--- src/rtl/fetch_pkg.sv ---
// fetch_pkg: shared types and constants for the fetch sequencer.
//   NOP           - instruction shown on decode outputs when the queue is empty
//   ROM_AW        - ROM word address width
//   fetch_state_t - sequencer FSM states
//   fetch_entry_t - one queue entry: an instruction pair plus its PC
package fetch_pkg;

  localparam logic [31:0] NOP    = 32'h0000_0013;
  localparam int          ROM_AW = 10;

  typedef enum logic [1:0] {
    ST_BOOT = 2'd0,
    ST_RUN  = 2'd1,
    ST_HALT = 2'd2
  } fetch_state_t;

  typedef struct packed {
    logic [31:0] pc;
    logic [31:0] instr0;
    logic [31:0] instr1;
    logic        slot1_ok;
  } fetch_entry_t;

endpackage

--- src/rtl/fetch_ctrl_if.sv ---
// fetch_ctrl_if: fetch -> decode instruction-pair channel.
//   dec_valid       - head of the fetch queue holds a pair
//   dec_ready       - decode accepts the head on this rising edge
//   dec_pc          - PC of slot 0
//   dec_instr0/1    - instructions at dec_pc and dec_pc+4
//   dec_slot1_valid - slot 1 instruction is usable
// Handshake: a pair transfers on every rising edge where dec_valid and
// dec_ready are both 1. dec_valid does not depend on dec_ready, and the
// payload is stable while dec_valid=1 and dec_ready=0 (a redirect or reset
// may still withdraw it).
interface fetch_ctrl_if;
  logic        dec_valid;
  logic        dec_ready;
  logic [31:0] dec_pc;
  logic [31:0] dec_instr0;
  logic [31:0] dec_instr1;
  logic        dec_slot1_valid;

  modport master (
    output dec_valid, dec_pc, dec_instr0, dec_instr1, dec_slot1_valid,
    input  dec_ready
  );

  modport slave (
    input  dec_valid, dec_pc, dec_instr0, dec_instr1, dec_slot1_valid,
    output dec_ready
  );
endinterface

--- src/rtl/fetch_queue.sv ---
// fetch_queue: synchronous FIFO of DEPTH instruction-pair entries.
//   push/push_data - write an entry (dropped if full and not popping)
//   pop            - remove the head (ignored when empty)
//   flush          - empty the queue; overrides push and pop
//   head           - current head entry (meaningful only when count != 0)
//   count          - number of stored entries, 0..DEPTH
module fetch_queue
  import fetch_pkg::*;
#(
  parameter int DEPTH = 4
) (
  input  logic                     clk,
  input  logic                     rst_n,
  input  logic                     push,
  input  fetch_entry_t             push_data,
  input  logic                     pop,
  input  logic                     flush,
  output fetch_entry_t             head,
  output logic [$clog2(DEPTH):0]   count
);

  localparam int PW = $clog2(DEPTH);

  fetch_entry_t  mem_q [DEPTH];
  fetch_entry_t  mem_d [DEPTH];
  logic [PW-1:0] rd_ptr_q, rd_ptr_d;
  logic [PW-1:0] wr_ptr_q, wr_ptr_d;
  logic [PW:0]   count_q, count_d;
  logic          pop_eff;
  logic          push_eff;

  always_comb begin
    mem_d    = mem_q;
    rd_ptr_d = rd_ptr_q;
    wr_ptr_d = wr_ptr_q;
    count_d  = count_q;
    pop_eff  = pop && (count_q != '0);
    // A full queue still accepts a push when the head leaves on the same edge.
    push_eff = push && ((count_q != (PW+1)'(DEPTH)) || pop_eff);
    if (flush) begin
      rd_ptr_d = '0;
      wr_ptr_d = '0;
      count_d  = '0;
    end else begin
      if (push_eff) begin
        mem_d[wr_ptr_q] = push_data;
        wr_ptr_d        = wr_ptr_q + PW'(1);
      end
      if (pop_eff) begin
        rd_ptr_d = rd_ptr_q + PW'(1);
      end
      count_d = count_q + (PW+1)'(push_eff) - (PW+1)'(pop_eff);
    end
  end

  // Storage needs no reset: nothing reads it while count is zero.
  always_ff @(posedge clk) begin
    mem_q <= mem_d;
  end

  always_ff @(posedge clk or negedge rst_n) begin
    if (!rst_n) begin
      rd_ptr_q <= '0;
      wr_ptr_q <= '0;
      count_q  <= '0;
    end else begin
      rd_ptr_q <= rd_ptr_d;
      wr_ptr_q <= wr_ptr_d;
      count_q  <= count_d;
    end
  end

  assign head  = mem_q[rd_ptr_q];
  assign count = count_q;

endmodule

--- src/rtl/fetch_ctrl.sv ---
// fetch_ctrl: dual-issue fetch sequencer between instruction ROM and decode.
//   clk, rst_n         - clock, asynchronous active-low reset
//   rom_addr           - ROM word address (pc[11:2]), from the PC register
//   rom_instr1/2       - ROM words rom_addr / rom_addr+1, valid the cycle after sampling
//   redirect_valid/pc  - load a new PC (bits [1:0] ignored), flushes stale fetches
//   halt               - stop issuing fetches
//   dec                - decode channel (fetch_ctrl_if master)
//   halted             - FSM is in HALT
//   dbg_state          - current FSM state, for observation
module fetch_ctrl
  import fetch_pkg::*;
#(
  parameter int          DEPTH    = 4,
  parameter logic [31:0] RESET_PC = 32'h0000_0000
) (
  input  logic              clk,
  input  logic              rst_n,
  output logic [ROM_AW-1:0] rom_addr,
  input  logic [31:0]       rom_instr1,
  input  logic [31:0]       rom_instr2,
  input  logic              redirect_valid,
  input  logic [31:0]       redirect_pc,
  input  logic              halt,
  fetch_ctrl_if.master      dec,
  output logic              halted,
  output fetch_state_t      dbg_state
);

  localparam int PW = $clog2(DEPTH);

  fetch_state_t state_q, state_d;
  logic [31:0]  pc_q, pc_d;
  logic         inflight_q, inflight_d;
  logic [31:0]  inflight_pc_q, inflight_pc_d;

  fetch_entry_t q_head;
  fetch_entry_t q_push_data;
  logic [PW:0]  q_count;
  logic         q_push;
  logic         q_pop;
  logic         pop;
  logic [PW+1:0] credit_used;
  logic         credit_ok;
  logic         issue;

  assign dec.dec_valid = (q_count != '0);
  assign pop           = dec.dec_valid && dec.dec_ready;

  // Queue slots already spoken for after this edge: stored pairs plus the
  // returning read, minus the pair leaving now. A new fetch needs a free one.
  assign credit_used = {1'b0, q_count} + (PW+2)'(inflight_q) - (PW+2)'(pop);
  assign credit_ok   = credit_used < (PW+2)'(DEPTH);

  always_comb begin
    state_d       = state_q;
    pc_d          = pc_q;
    inflight_d    = 1'b0;
    inflight_pc_d = inflight_pc_q;
    issue         = 1'b0;
    if (redirect_valid) begin
      state_d = ST_RUN;
      pc_d    = redirect_pc & 32'hFFFF_FFFC;
    end else begin
      case (state_q)
        ST_BOOT: state_d = ST_RUN;
        ST_RUN:  if (halt) state_d = ST_HALT;
        ST_HALT: state_d = ST_HALT;
        default: state_d = ST_BOOT;
      endcase
      issue = (state_q != ST_HALT) && !halt && credit_ok;
      if (issue) begin
        inflight_d    = 1'b1;
        inflight_pc_d = pc_q;
        pc_d          = pc_q + 32'd8;
      end
    end
  end

  // The response to last edge's fetch is on the ROM outputs now; a redirect
  // makes it stale, so it is dropped together with the flush.
  always_comb begin
    q_push      = inflight_q && !redirect_valid;
    q_pop       = pop && !redirect_valid;
    q_push_data = '{pc:       inflight_pc_q,
                    instr0:   rom_instr1,
                    instr1:   rom_instr2,
                    slot1_ok: (inflight_pc_q[11:2] != 10'h3FF)};
  end

  always_ff @(posedge clk or negedge rst_n) begin
    if (!rst_n) begin
      state_q       <= ST_BOOT;
      pc_q          <= RESET_PC;
      inflight_q    <= 1'b0;
      inflight_pc_q <= '0;
    end else begin
      state_q       <= state_d;
      pc_q          <= pc_d;
      inflight_q    <= inflight_d;
      inflight_pc_q <= inflight_pc_d;
    end
  end

  fetch_queue #(.DEPTH(DEPTH)) u_queue (
    .clk       (clk),
    .rst_n     (rst_n),
    .push      (q_push),
    .push_data (q_push_data),
    .pop       (q_pop),
    .flush     (redirect_valid),
    .head      (q_head),
    .count     (q_count)
  );

  assign dec.dec_pc          = dec.dec_valid ? q_head.pc       : 32'h0;
  assign dec.dec_instr0      = dec.dec_valid ? q_head.instr0   : NOP;
  assign dec.dec_instr1      = dec.dec_valid ? q_head.instr1   : NOP;
  assign dec.dec_slot1_valid = dec.dec_valid && q_head.slot1_ok;

  assign rom_addr  = pc_q[11:2];
  assign halted    = (state_q == ST_HALT);
  assign dbg_state = state_q;

endmodule

--- src/flat_wrapper.sv ---
// flat-port wrapper written by rule: the top's interface ports become plain ports
module fetch_ctrl_flat import fetch_pkg::*;
#(
  parameter int          DEPTH    = 4,
  parameter logic [31:0] RESET_PC = 32'h0000_0000
)
  (clk, rst_n, rom_addr, rom_instr1, rom_instr2, redirect_valid, redirect_pc, halt, halted, dbg_state, dec_dec_valid, dec_dec_pc, dec_dec_instr0, dec_dec_instr1, dec_dec_slot1_valid, dec_dec_ready);
  fetch_ctrl_if dec_i ();
  input  logic clk;
  input  logic rst_n;
  output logic [ROM_AW-1:0] rom_addr;
  input  logic [31:0] rom_instr1;
  input  logic [31:0] rom_instr2;
  input  logic redirect_valid;
  input  logic [31:0] redirect_pc;
  input  logic halt;
  output logic halted;
  output fetch_state_t dbg_state;
  output wire logic [$bits(dec_i.dec_valid)-1:0] dec_dec_valid;
  output wire logic [$bits(dec_i.dec_pc)-1:0] dec_dec_pc;
  output wire logic [$bits(dec_i.dec_instr0)-1:0] dec_dec_instr0;
  output wire logic [$bits(dec_i.dec_instr1)-1:0] dec_dec_instr1;
  output wire logic [$bits(dec_i.dec_slot1_valid)-1:0] dec_dec_slot1_valid;
  input wire logic [$bits(dec_i.dec_ready)-1:0] dec_dec_ready;
  assign dec_dec_valid = dec_i.dec_valid;
  assign dec_dec_pc = dec_i.dec_pc;
  assign dec_dec_instr0 = dec_i.dec_instr0;
  assign dec_dec_instr1 = dec_i.dec_instr1;
  assign dec_dec_slot1_valid = dec_i.dec_slot1_valid;
  assign dec_i.dec_ready = dec_dec_ready;
  fetch_ctrl #(.DEPTH(DEPTH), .RESET_PC(RESET_PC)) u_core (.clk(clk), .rst_n(rst_n), .rom_addr(rom_addr), .rom_instr1(rom_instr1), .rom_instr2(rom_instr2), .redirect_valid(redirect_valid), .redirect_pc(redirect_pc), .halt(halt), .dec(dec_i), .halted(halted), .dbg_state(dbg_state));
endmodule
--- config.mk ---
export PLATFORM = asap7
export DESIGN_NAME = fetch_ctrl_flat
export DESIGN_NICKNAME = d
export VERILOG_FILES = /design/src/rtl/fetch_pkg.sv /design/src/rtl/fetch_ctrl_if.sv /design/src/rtl/fetch_queue.sv /design/src/rtl/fetch_ctrl.sv /design/src/flat_wrapper.sv
export SDC_FILE = /design/constraint.sdc
export NUM_CORES = 1
export LEC_CHECK = 0
export ABC_AREA = 1
export BUFFER_PORTS_ARGS = -buffer_cell BUFx3_ASAP7_75t_R
export CAP_MARGIN = 20
export CORE_UTILIZATION = 65
export CORNER = BC
export DETAILED_ROUTE_END_ITERATION = 8
export HOLD_SLACK_MARGIN = 8.0
export PLACE_DENSITY_LB_ADDON = 0.15
export SYNTH_ARGS = -nofsm -noshare
export SYNTH_HDL_FRONTEND = slang
export SYNTH_SLANG_ARGS = --single-unit
--- constraint.sdc ---
# times in ps, capacitances in fF
create_clock -name clk -period 500 [get_ports clk]
set_input_delay 100 -clock clk [delete_from_list [all_inputs] [get_ports clk]]
set_output_delay 100 -clock clk [all_outputs]
set_load 2 [all_outputs]
======== Word-level counts from Yosys, hierarchy flattened ========
Cells that the tools add are included.
cells by class
  eq/ne operators ......................... 6
  add/subtract/negate cells ............... 7
  muxes and demuxes ....................... 21
  order comparisons ....................... 4
  reductions and logical operators ........ 19
  bitwise operators ....................... 3
operator list
  cell                                                      count
  bitwise mux 388 bit                                       1
  2-to-1 mux 97 bit                                         3
  binary-select mux 97 bit (select 2 bit)                   1
  demux 97 bit (select 2 bit)                               1
  2-to-1 mux 32 bit                                         5
  adder 32 x 4 -> 32 bit, second input constant             1
  2-to-1 mux 2 bit                                          6
  != test 10 bit, second input constant                     1
  logical AND 1 bit                                         9
  greater-or-equal comparator 3 bit, second input constant  2
  != test 3 bit, second input constant                      2
  inverter 2 -> 3 bit                                       2
  case mux 2 bit (3 select lines)                           1
  nonzero test 2 bit                                        3
  adder 2 x 1 -> 2 bit, second input constant               2
  adder 3 x 1 -> 4 bit                                      1
  < comparator 4 x 3 -> 1 bit, second input constant        1
  AND reduction 2 bit                                       2
  subtractor 4 x 1 -> 4 bit                                 1
  adder 3 x 1 -> 3 bit                                      1
  < comparator 3 x 1 -> 1 bit, second input constant        1
  2-to-1 mux 3 bit                                          1
  nonzero test 3 bit                                        1
  subtractor 3 x 1 -> 3 bit                                 1
  other kinds (8)                                           10
storage, ports and cells
  flip-flop bits (word level) ............. 462
  output and inout bits ................... 111
  bits of input ports ..................... 101
  logic and storage cells ................. 83

======== Depth between registers and ports, before layout ========
Gate-level depths: netlist of the first run.
  depth after elaboration ................. 9
  mapped depth ............................ 10
  gate-level depth less buffers ........... 9

======== Hierarchy ========
A second synthesis of the first run with hierarchy kept.
unflattened totals
  cells, all modules ...................... 2622
  area total of the unflattened synthesis .. 330.514 sq um
modules (own cells, without submodules)
  module       cells each  area an instance (sq um)  instances  sequential area each (sq um)
  fetch_queue  2054        261.813                   1          115.794
  fetch_ctrl   568         68.701                    1          23.882

======== Worst setup path before layout of the first run ========
No wires, ideal clock.
  path type ............................... flip-flop to output port
  from .................................... register u_core.u_queue.count_q[1] (netlist: u_core.u_queue.count[1])
  to ...................................... output dec_dec_pc[21]
  slack ................................... 215.6 ps
  required time ........................... 400.0 ps
  stages on the path, launching flop included .. 8
  arrival ................................. 184.4 ps
  cells stage by stage .................... DFFASRHQNx1 BUFx6f NAND3x1 BUFx6f INVx1 BUFx3 BUFx3 AOI21x1
between the ends
  cells in the longest elaborated chain, start to end .. 2
ends and longest elaborated chain
  item                      RTL line            text
  start: declaration        fetch_queue.sv:28   logic [PW:0] count_q, count_d;
  start signal: assignment  fetch_queue.sv:69   count_q <= count_d;
  nonzero test 3 bit        fetch_ctrl.sv:46    assign dec.dec_valid = (q_count != '0);
  net dec_dec_valid         flat_wrapper.sv:19  output wire logic [$bits(dec_i.dec_valid)-1:0] dec_dec_valid;
  2-to-1 mux 32 bit         fetch_ctrl.sv:115   assign dec.dec_pc = dec.dec_valid ? q_head.pc : 32'h0;
  end: declaration          flat_wrapper.sv:20  output wire logic [$bits(dec_i.dec_pc)-1:0] dec_dec_pc;
The timed path passes the listed nets, and every way through them passes these cells.

======== Worst setup path in the final report of the first run ========
  from .................................... register u_core.u_queue.rd_ptr_q[0]
  to ...................................... output dec_dec_instr0[13]
between the ends
  cells in the longest elaborated chain, start to end .. 5
ends and longest elaborated chain
  item                                                  RTL line            text
  start: declaration                                    fetch_queue.sv:26   logic [PW-1:0] rd_ptr_q, rd_ptr_d;
  start signal: assignment                              fetch_queue.sv:67   rd_ptr_q <= rd_ptr_d;
  inverter 2 -> 3 bit (implied by the code)             fetch_queue.sv:73   assign head = mem_q[rd_ptr_q];
  binary-select mux 97 bit (select 2 bit)               fetch_queue.sv:73
  2-to-1 mux 97 bit (implied by the code) (2 in a row)  fetch_queue.sv:73
  2-to-1 mux 32 bit                                     fetch_ctrl.sv:116   assign dec.dec_instr0 = dec.dec_valid ? q_head.instr0 : NOP;
  end: declaration                                      flat_wrapper.sv:21  output wire logic [$bits(dec_i.dec_instr0)-1:0] dec_dec_instr0;
Every way passes these cells. The select of a mux whose other input is x is not followed.

==> reports/summary.txt, run 1 <==
status - complete, no violations
Worst Path Arrival - 345 ps
CTS Buf Count - 23
Via density - 7.77
largest net degree at the start of global routing - 127
# hold bufs at CTS - 0
layout cell share with drive strength beyond 1 - 31.1%
TritonCTS clock tree - built
I/O Buffers - 207
1st-iter DRT viols - 352
global-route wire length before repair - 9280 um
Layout area overhead - 8.19%
Critical Path Start Type - flip-flop
Clock Pin Slew Worst Setup and Hold Paths - 18 ps
length of routed M4 wiring - 598 um
drt pass-1 iters - 4
synth warn - 1
DR WL/cell - 2.23 um
Tot GR Track Use - 12.2%
gp weighted congestion - 0.540
setup bufs post-CTS - 0
fmax - 2250 MHz
Max IR drop VDD - 9.16 mV
asr flop ratio synth - 15.6%
Clock Skews - 7.76 ps
die width - 23.7 um
n_diodes - 0
WL M3 - 2850 um
Initial Util - 66.3%
#FFs+latches synth - 450
critical setup path kind - flip-flop to output port
setup TNS - 0 ps
HPWL Detailed - 3660 um
Die Span Y - 23.7 um
total gr overflow - 0
io pins - 212
sequential fraction of the synthesis area - 45.0%
Skew-Pair Late Insertion Delay - 73 ps
cell area after synthesis - 305 sq um
vias in the first global route - 18,900
DR DRC count - 0
max-cap violation count - 0
vias - 20,100
# rows - 79
Fin. Hold Viols - 0
Main synth FF type - DFFHQNx1
mean post-synth cell area - 0.135 sq um
Total Nets Final - 2,516
Final Total Pwr - 5740 uW
M2 wire length - 2170 um
CP endpoint kind - output port
clock root cell - BUFx8
Max Buffers Root-to-Sink - 3
PD cells - 17,400 nW/um^2
Resize count post-CTS - 0
period utilization - 88.9%
Final Max Slew Viols - 0
Gate Count Post-Synth - 2,264
worst min path class - input pin to asynchronous set/reset pin
area of the core - 461 sq um
routed wire length - 5770 um
footprint of the multi-input gates - 150 sq um
TritonCTS Sinks - 450
Unique masters post-synth - 31
CP Max Fanout - 115
Sequential Area - 137 sq um
Worst slew margin - 13.0%
minimum clock period after layout - 445 ps
Final Setup Violations - 0
Post-DRT Antenna Nets - 0
Tightest Pin Transition - 278 ps
FILL cells - 2,402
htree depth - 1
static leakage - 0.206 uW
worst path required time - 400 ps
RSZ-0062 raised after global routing - false
die area - 560 sq um
==> sequential cells by signal, indices dropped and copies added (netlist names) <==
name                     cells
u_core.dbg_state             2
u_core.u_queue.rd_ptr_q      2
u_core.u_queue.mem_q       380
u_core.pc_q                 30
u_core.inflight_pc_q        30
u_core.u_queue.wr_ptr_q      2
u_core.u_queue.count         3
u_core.inflight_q            1
==> logic make-up after synthesis <==
logic type	count (synthesis)	share of synthesized area (%)
AOI/OAI and AO/OA	971	31.7
xor gates and xnor gates	18	0.946
adders and majority gates	1	0.0669
buffers and inverters	269	5.92
DFF	450	45.0
other	2	0.0287
and+or+nand+nor	553	16.3
==> per-layer routing <==
metal	global-route usage, %	share of wire [%]
M2	29.1	38
M3	25.5	49
M4	2.83	10
M5	2.17	2.7
M6	0	0
M7	0	0
==> synthesized netlist by cell type, types with 26 or more instances <==
cell type    number  area (sq um)
NOR2x1           39          3.41
DFFASRHQNx1      70          26.5
OAI21x1          69          8.05
OA21x2          410          41.8
AOI21x1         128          14.9
BUFx3            26          2.27
DFFHQNx1        380           111
AO21x1          362          31.7
INVx1            83          3.63
BUFx2           148          10.8
AND2x2           36          3.15
NAND2x1         448          39.2
==> power breakdown <==
part | switching [uW] | internal [uW] | leakage (uW)
sequential | 320 | 2080 | 0.0584
combinational | 1150 | 1290 | 0.139
clock | 456 | 448 | 0.00806
==> placed cells by master, fill, tap and decap left out, types with 2 or more instances in the layout <==
cell         instances
OA21x2             410
INVx1               80
NAND2x1            448
AND3x1               6
BUFx24               2
AOI21x1            128
INVx3                4
NOR2x1              39
INVx2                4
XOR2x2              17
AND2x2              36
AO21x1             362
BUFx12               2
BUFx8                3
BUFx3              221
OAI21x1             69
DFFASRHQNx1         70
NAND2x2              4
OR4x1                4
BUFx2                5
DFFHQNx1           380
TIELOx1              2
TIEHIx1             70
BUFx6f              14
BUFx16f             22
NOR3x1               6
AND4x1               2
NAND3x1              4
==> worst max-delay path, stage by stage (launching register included) <==
cell and delay, ps:
DFFASRHQNx1 49, BUFx3 50, BUFx6f 53, AO21x1 33, AO21x1 18, AOI21x1 9
BUFx3 16
==> area by class of cell <==
type,count,area share (%)
Tie cell,72,0.954
Clock inverter,4,0.168
Inverter,85,1.16
Sequential cell,450,41.6
Tap cell,158,1.40
Timing Repair Buffer,239,6.93
Clock buffer,32,2.42
Multi-Input combinational cell,1543,45.4
==> stage by stage <==
step | hold WS, ps | cells | worst slack (ps) | cell area, sq um | utilization [%]
after floorplan | 37.0 | 2334 | 216 | 308 | -
after global placement | 38.2 | 2545 | 134 | 321 | 69.7
after detailed placement | 38.7 | 2545 | 132 | 321 | 69.7
after CTS | 33.7 | 2581 | 55.3 | 330 | 71.5
after global routing | 29.1 | 2583 | 39.4 | 330 | 71.7
final | 31.5 | 2583 | 55.5 | 330 | 71.7
==> path summary, 6_finish.rpt <==
| path | from | to | slack [ps] | depth (start not counted) |
|---|---|---|---|---|
| setup / recovery | u_core.u_queue.rd_ptr_q[0]$_DFFE_PN0P_ | dec_dec_instr0[13] | 55 | 6 |
| hold / removal | rst_n | u_core.inflight_pc_q[21]$_DFFE_PN0P_ | 32 | 1 |
| setup reg to reg | u_core.u_queue.count[1]$_DFF_PN0_ | u_core.u_queue.mem_q[221]$_DFFE_PP_ | 171 | 7 |
| hold reg to reg | u_core.inflight_pc_q[20]$_DFFE_PN0P_ | u_core.inflight_pc_q[20]$_DFFE_PN0P_ | 39 | 1 |
| max in group asynchronous | rst_n | u_core.inflight_pc_q[5]$_DFFE_PN0P_ | 400 | 2 |
| min in group clk | redirect_pc[2] | u_core.pc_q[2]$_DFFE_PN0P_ | 38 | 2 |
(Power assumes the default switching activity.)
==> run 2, diff against run 1 <==
Settings changed: CORE_ASPECT_RATIO set to 2, CORE_UTILIZATION 65 to 25, PLACE_DENSITY_LB_ADDON 0.15 to 0.12.
==> reports/summary.txt, run 2 (same netlist as run 1, synthesis figures left out) <==
Internal - 4060 uW (was 3810 uW)
global-route wire length before repair - 11,400 um (was 9280 um)
die area - 1370 sq um (was 560 sq um)
CP dominant cell by count - AO21x1
layout cell share with drive strength beyond 1 - 31.8% (was 31.1%)
setup TNS - 0 ps (unchanged)
Seq pwr share - 39.5% (was 41.8%)
Buf+Inv Stages, Crit Path - 2 (was 3)
Gate power share - 41.2% (was 42.5%)
Final Total Pwr - 6060 uW (was 5740 uW)
DR DRC count - 0 (unchanged)
HPWL Detailed - 4960 um (was 3660 um)
PD cells - 17,800 nW/um^2 (was 17,400 nW/um^2)
period utilization - 89.4% (was 88.9%)
critical-path cell list - BUFx6f, AO21x1, AO21x1, AOI21x1, BUFx3 (was BUFx3, BUFx6f, AO21x1, AO21x1, AOI21x1, BUFx3)
area of the core - 1210 sq um (was 461 sq um)
status - finished with violations (was complete, no violations)
design area - 341 sq um (was 330 sq um)
TritonCTS clock tree - built (unchanged)
io pins - 212 (unchanged)
Initial Util - 25.2% (was 66.3%)
setup bufs post-CTS - 0 (unchanged)
length of routed M4 wiring - 531 um (was 598 um)
Via density - 7.13 (was 7.77)
CP top delay family - compound AO/OA/AOI/OAI gates (was buffers and inverters)
commonest non-fill, non-tap cell in the layout - NAND2x1 (unchanged)
Layout area overhead - 11.7% (was 8.19%)
clock root cell - BUFx16f (was BUFx8)
routed wire length - 7640 um (was 5770 um)
htree depth - 1 (unchanged)
Post-DP Area - 329 sq um (was 321 sq um)
worst path required time - 400 ps (about the same)
Largest register FFs - 380 (unchanged)
worst min path class - flip-flop to flip-flop (was input pin to asynchronous set/reset pin)
Final Max Slew Viols - 13 (was 0)
M2 wire length - 3040 um (was 2170 um)
vias - 20,100 (about the same)
Switching Fraction - 33.0% (was 33.6%)
reg2reg path depth - 8 (was 7)
die width - 26.7 um (was 23.7 um)
final core area utilization - 28.1% (was 71.7%)
# hold bufs at CTS - 0 (unchanged)
static leakage - 0.211 uW (was 0.206 uW)
DR WL/cell - 2.71 um (was 2.23 um)
Skew-Pair Late Insertion Delay - 71 ps (was 73 ps)
drt pass-1 iters - 3 (was 4)
Tot GR Track Use - 6.61% (was 12.2%)
WL M3 - 3900 um (was 2850 um)
Worst slew margin - -4.75% (was 13.0%)
RSZ-0062 raised after global routing - false (unchanged)
vias in the first global route - 19,000 (was 18,900)
Clock Pin Slew Worst Setup and Hold Paths - 17 ps (was 18 ps)
Clock Skews - 12.1 ps (was 7.76 ps)
failing checks - max-slew violations
critical setup path kind - flip-flop to output port (unchanged)
hold path cells - 1
Max IR drop VDD - 4.25 mV (was 9.16 mV)
Final Setup Violations - 0 (unchanged)
total gr overflow - 0 (unchanged)
fmax - 2240 MHz (was 2250 MHz)
I/O Buffers - 207 (unchanged)
Worst Path Arrival - 347 ps (was 345 ps)
CTS Buf Count - 23 (unchanged)
Sw Pwr - 2000 uW (was 1930 uW)
1st-iter DRT viols - 260 (was 352)
CP Max Fanout - 102 (was 115)
gp weighted congestion - 0.529 (was 0.540)
Critical Path Max Stage Delay - 49 ps (was 53 ps)
worst hold margin - 38.1 ps (was 31.5 ps)
CP endpoint kind - output port (unchanged)
clock group share of total power - 19.2% (was 15.7%)
Die Span Y - 51.4 um (was 23.7 um)
n_diodes - 0 (unchanged)
largest reg by FF count - u_core.u_queue.mem_q (unchanged)
Resize count post-CTS - 0 (unchanged)
max-cap violation count - 0 (unchanged)
TritonCTS Sinks - 450 (unchanged)
Tightest Pin Transition - 335 ps (was 278 ps)
Total Nets Final - 2,539 (was 2,516)
commonest non-fill, non-tap cells in the layout - 448 x NAND2x1, 410 x OA21x2, 380 x DFFHQNx1 (unchanged)
Fin. Hold Viols - 0 (unchanged)
Critical Path Start Type - flip-flop (unchanged)
Max Buffers Root-to-Sink - 3 (unchanged)
largest net degree at the start of global routing - 103 (was 127)
biggest registers after layout - u_core.u_queue.mem_q (380), u_core.inflight_pc_q (30), u_core.pc_q (30) (unchanged)
Critical Path Stages - 5 (was 6)
Critical-path top delay cell - DFFASRHQNx1 (was BUFx6f)
# rows - 182 (was 79)
Post-DRT Antenna Nets - 0 (unchanged)
minimum clock period after layout - 447 ps (was 445 ps)
run 2: changes by cell type in the layout (fill, tap and decap cells not counted), sizes merged:
cell	change
BUF	+24
INV	+3
run 2: final timing paths:
kind	slack, ps	startpoint	to
setup / recovery	53	u_core.u_queue.rd_ptr_q[1]$_DFFE_PN0P_	dec_dec_instr0[14]
hold / removal	38	u_core.inflight_pc_q[25]$_DFFE_PN0P_	u_core.inflight_pc_q[25]$_DFFE_PN0P_
setup reg to reg	188	u_core.u_queue.count[1]$_DFF_PN0_	u_core.inflight_pc_q[5]$_DFFE_PN0P_
hold reg to reg	38	u_core.inflight_pc_q[25]$_DFFE_PN0P_	u_core.inflight_pc_q[25]$_DFFE_PN0P_
max in group asynchronous	346	rst_n	u_core.inflight_pc_q[21]$_DFFE_PN0P_
min in group asynchronous	42	rst_n	u_core.pc_q[6]$_DFFE_PN0P_
run 2: cell type report:
class,count,area (sq um)
clock buffers,33,11.2
clock inverters,7,0.802
fillers,5298,872
inverters,85,3.82
multi-input cells,1543,150
flip-flops and latches,450,137
well taps,364,10.6
tie cells,72,3.15
repair buffers,262,24.0
run 2: metal layers:
metal	global-route usage, %	share of wire, %	up-vias
M3	14.3	51	758
M7	0	0	-
M4	1.62	7.0	97
M5	1.25	2.3	0
M2	14.7	40	11400
M1	-	-	7807
M6	0	0	0
run 2: worst register-to-register path, stage by stage, from the launching register on:
cell         delay, ps
DFFASRHQNx1         69
NAND3x1             24
BUFx3               30
NAND3x1             13
AOI21x1             17
NOR3x2              12
BUFx6f              35
NAND2x1             83
OAI21x1             12
run 2: power by group through the flow:
stage / logic [uW] / clock network [uW] / registers (uW)
2_1_floorplan: 1920 / 0 / 2410
3_3_place_gp: 2530 / 0 / 2440
3_5_place_dp: 2540 / 0 / 2450
4_1_cts: 2550 / 1200 / 2400
5_1_grt: 2650 / 1230 / 2420
6_report: 2500 / 1170 / 2400
run 2: through the flow:
step	instances	setup slack, ps
floorplan	2334	216
detailed placement	2776	117
global placement	2775	119
global route	2816	27.6
CTS	2816	48.1
finish	2816	53.1
==> run 3, diff against run 2 <==
Settings changed: CTS_BUF_LIST set to BUFx8_ASAP7_75t_R.
==> reports/summary.txt, run 3 (same netlist as run 1, synthesis figures left out) <==
post-place setup slack - 117 ps (unchanged)
DP Cell Count - 2,776 (unchanged)
RSZ-0062 raised after global routing - false (unchanged)
Tot GR Track Use - 6.75% (was 6.61%)
CP Max Fanout - 102 (unchanged)
# rows - 182 (unchanged)
clock root cell - BUFx8 (was BUFx16f)
DR DRC count - 0 (unchanged)
M2 wire length - 3020 um (was 3040 um)
max-cap violation count - 0 (unchanged)
Critical-path top delay cell - DFFASRHQNx1 (unchanged)
gp weighted congestion - 0.529 (unchanged)
HPWL Detailed - 4960 um (unchanged)
static leakage - 0.209 uW (was 0.211 uW)
length of routed M4 wiring - 559 um (was 531 um)
biggest registers after layout - u_core.u_queue.mem_q (380), u_core.inflight_pc_q (30), u_core.pc_q (30) (unchanged)
routed wire length - 7740 um (was 7640 um)
CP dominant cell by count - AO21x1 (unchanged)
setup bufs post-CTS - 0 (unchanged)
commonest non-fill, non-tap cells in the layout - 448 x NAND2x1, 410 x OA21x2, 380 x DFFHQNx1 (unchanged)
Final Setup Violations - 0 (unchanged)
design area - 341 sq um (about the same)
Layout area overhead - 11.7% (about the same)
period utilization - 88.5% (was 89.4%)
Tightest Pin Transition - 316 ps (was 335 ps)
CTS Buf Count - 52 (was 23)
drt pass-1 iters - 4 (was 3)
setup TNS - 0 ps (unchanged)
# hold bufs at CTS - 0 (unchanged)
I/O Buffers - 207 (unchanged)
global-route wire length before repair - 11,600 um (was 11,400 um)
Post-DRT Antenna Nets - 0 (unchanged)
Via density - 7.10 (was 7.13)
Max Buffers Root-to-Sink - 3 (unchanged)
fmax - 2260 MHz (was 2240 MHz)
die width - 26.7 um (unchanged)
TritonCTS Sinks - 450 (unchanged)
io pins - 212 (unchanged)
Initial Util - 25.2% (unchanged)
Buf+Inv Stages, Crit Path - 2 (unchanged)
Total Nets Final - 2,568 (was 2,539)
Final Max Slew Viols - 0 (was 13)
total gr overflow - 0 (unchanged)
TritonCTS clock tree - built (unchanged)
Die Span Y - 51.4 um (unchanged)
critical setup path kind - flip-flop to output port (unchanged)
Largest register FFs - 380 (unchanged)
Clock Pin Slew Worst Setup and Hold Paths - 13 ps (was 17 ps)
htree depth - 2 (was 1)
Clock Skews - 4.92 ps (was 12.1 ps)
Post-DP Area - 329 sq um (unchanged)
largest net degree at the start of global routing - 103 (unchanged)
WL M3 - 3910 um (was 3900 um)
status - complete, no violations (was finished with violations)
Max IR drop VDD - 4.98 mV (was 4.25 mV)
largest reg by FF count - u_core.u_queue.mem_q (unchanged)
PD cells - 17,500 nW/um^2 (was 17,800 nW/um^2)
worst hold margin - 38.2 ps (was 38.1 ps)
area of the core - 1210 sq um (unchanged)
vias in the first global route - 19,300 (was 19,000)
layout cell share with drive strength beyond 1 - 32.2% (was 31.8%)
Critical Path Max Stage Delay - 48 ps (was 49 ps)
die area - 1370 sq um (unchanged)
1st-iter DRT viols - 263 (was 260)
Skew-Pair Late Insertion Delay - 69 ps (was 71 ps)
Resize count post-CTS - 0 (unchanged)
Final WS setup - 57.6 ps (was 53.1 ps)
Critical Path Start Type - flip-flop (unchanged)
critical-path cell list - BUFx6f, AO21x1, AO21x1, AOI21x1, BUFx3 (unchanged)
CP top delay family - compound AO/OA/AOI/OAI gates (unchanged)
vias - 20,400 (was 20,100)
worst min path class - flip-flop to flip-flop (unchanged)
worst path required time - 400 ps (about the same)
Worst Path Arrival - 342 ps (was 347 ps)
n_diodes - 0 (unchanged)
commonest non-fill, non-tap cell in the layout - NAND2x1 (unchanged)
DR WL/cell - 2.70 um (was 2.71 um)
Non-Filler Instances - 2,870 (was 2,816)
CP endpoint kind - output port (unchanged)
Fin. Hold Viols - 0 (unchanged)
Worst slew margin - 1.34% (was -4.75%)
minimum clock period after layout - 442 ps (was 447 ps)
-- run 3: changes by cell type in the layout (fill, tap and decap cells not counted), sizes merged --
cell	delta
INV	+29
CKINVDC	-1
BUF	+26
-- run 3: cell type report --
cell class	count	area [sq um]
repair buffers	262	24.0
tie cells	72	3.15
multi-input cells	1543	150
fillers	5339	872
well taps	364	10.6
clock buffers	59	10.3
flip-flops and latches	450	137
inverters	85	3.82
clock inverters	35	1.74
-- run 3: power by group --
group / switching [uW] / internal (uW) / total [uW]
Sequential: 317 / 2090 / 2400
Combinational: 1190 / 1310 / 2500
Clock: 510 / 548 / 1060
Total: 2020 / 3940 / 5960
-- run 3: metrics by stage --
step / util (%) / power [uW]
floorplan: - / 4330
global placement: 27.1 / 4970
detailed placement: 27.1 / 4990
CTS: 28.1 / 6040
global route: 28.1 / 6220
finish: 28.1 / 5960
-- run 3: path summary, 6_finish.rpt --
| path | from | end | slack (ps) | cells after the start |
|---|---|---|---|---|
| max | u_core.u_queue.rd_ptr_q[1]$_DFFE_PN0P_ | dec_dec_instr0[14] | 58 | 5 |
| min | u_core.inflight_pc_q[17]$_DFFE_PN0P_ | u_core.inflight_pc_q[17]$_DFFE_PN0P_ | 38 | 1 |
| max reg2reg | u_core.u_queue.count[1]$_DFF_PN0_ | u_core.inflight_pc_q[5]$_DFFE_PN0P_ | 198 | 8 |
| min reg2reg | u_core.inflight_pc_q[17]$_DFFE_PN0P_ | u_core.inflight_pc_q[17]$_DFFE_PN0P_ | 38 | 1 |
| max in group asynchronous | rst_n | u_core.inflight_pc_q[31]$_DFFE_PN0P_ | 345 | 2 |
| min in group asynchronous | rst_n | u_core.pc_q[6]$_DFFE_PN0P_ | 39 | 1 |
-- run 3: worst register-to-register path, stage delays in order, from the launching register on --
cell	delay, ps
DFFASRHQNx1	66
NAND3x1	24
BUFx3	30
NAND3x1	13
AOI21x1	17
NOR3x2	12
BUFx6f	36
NAND2x1	82
OAI21x1	12
-- run 3: routing by layer --
layer,track usage (%),part of all wire (%),vias up
M1,-,-,7890
M2,14.6,39,11500
M3,14.4,50,851
M4,1.89,7.2,141
M5,1.77,3.3,0
M6,0,0,0
M7,0,0,-
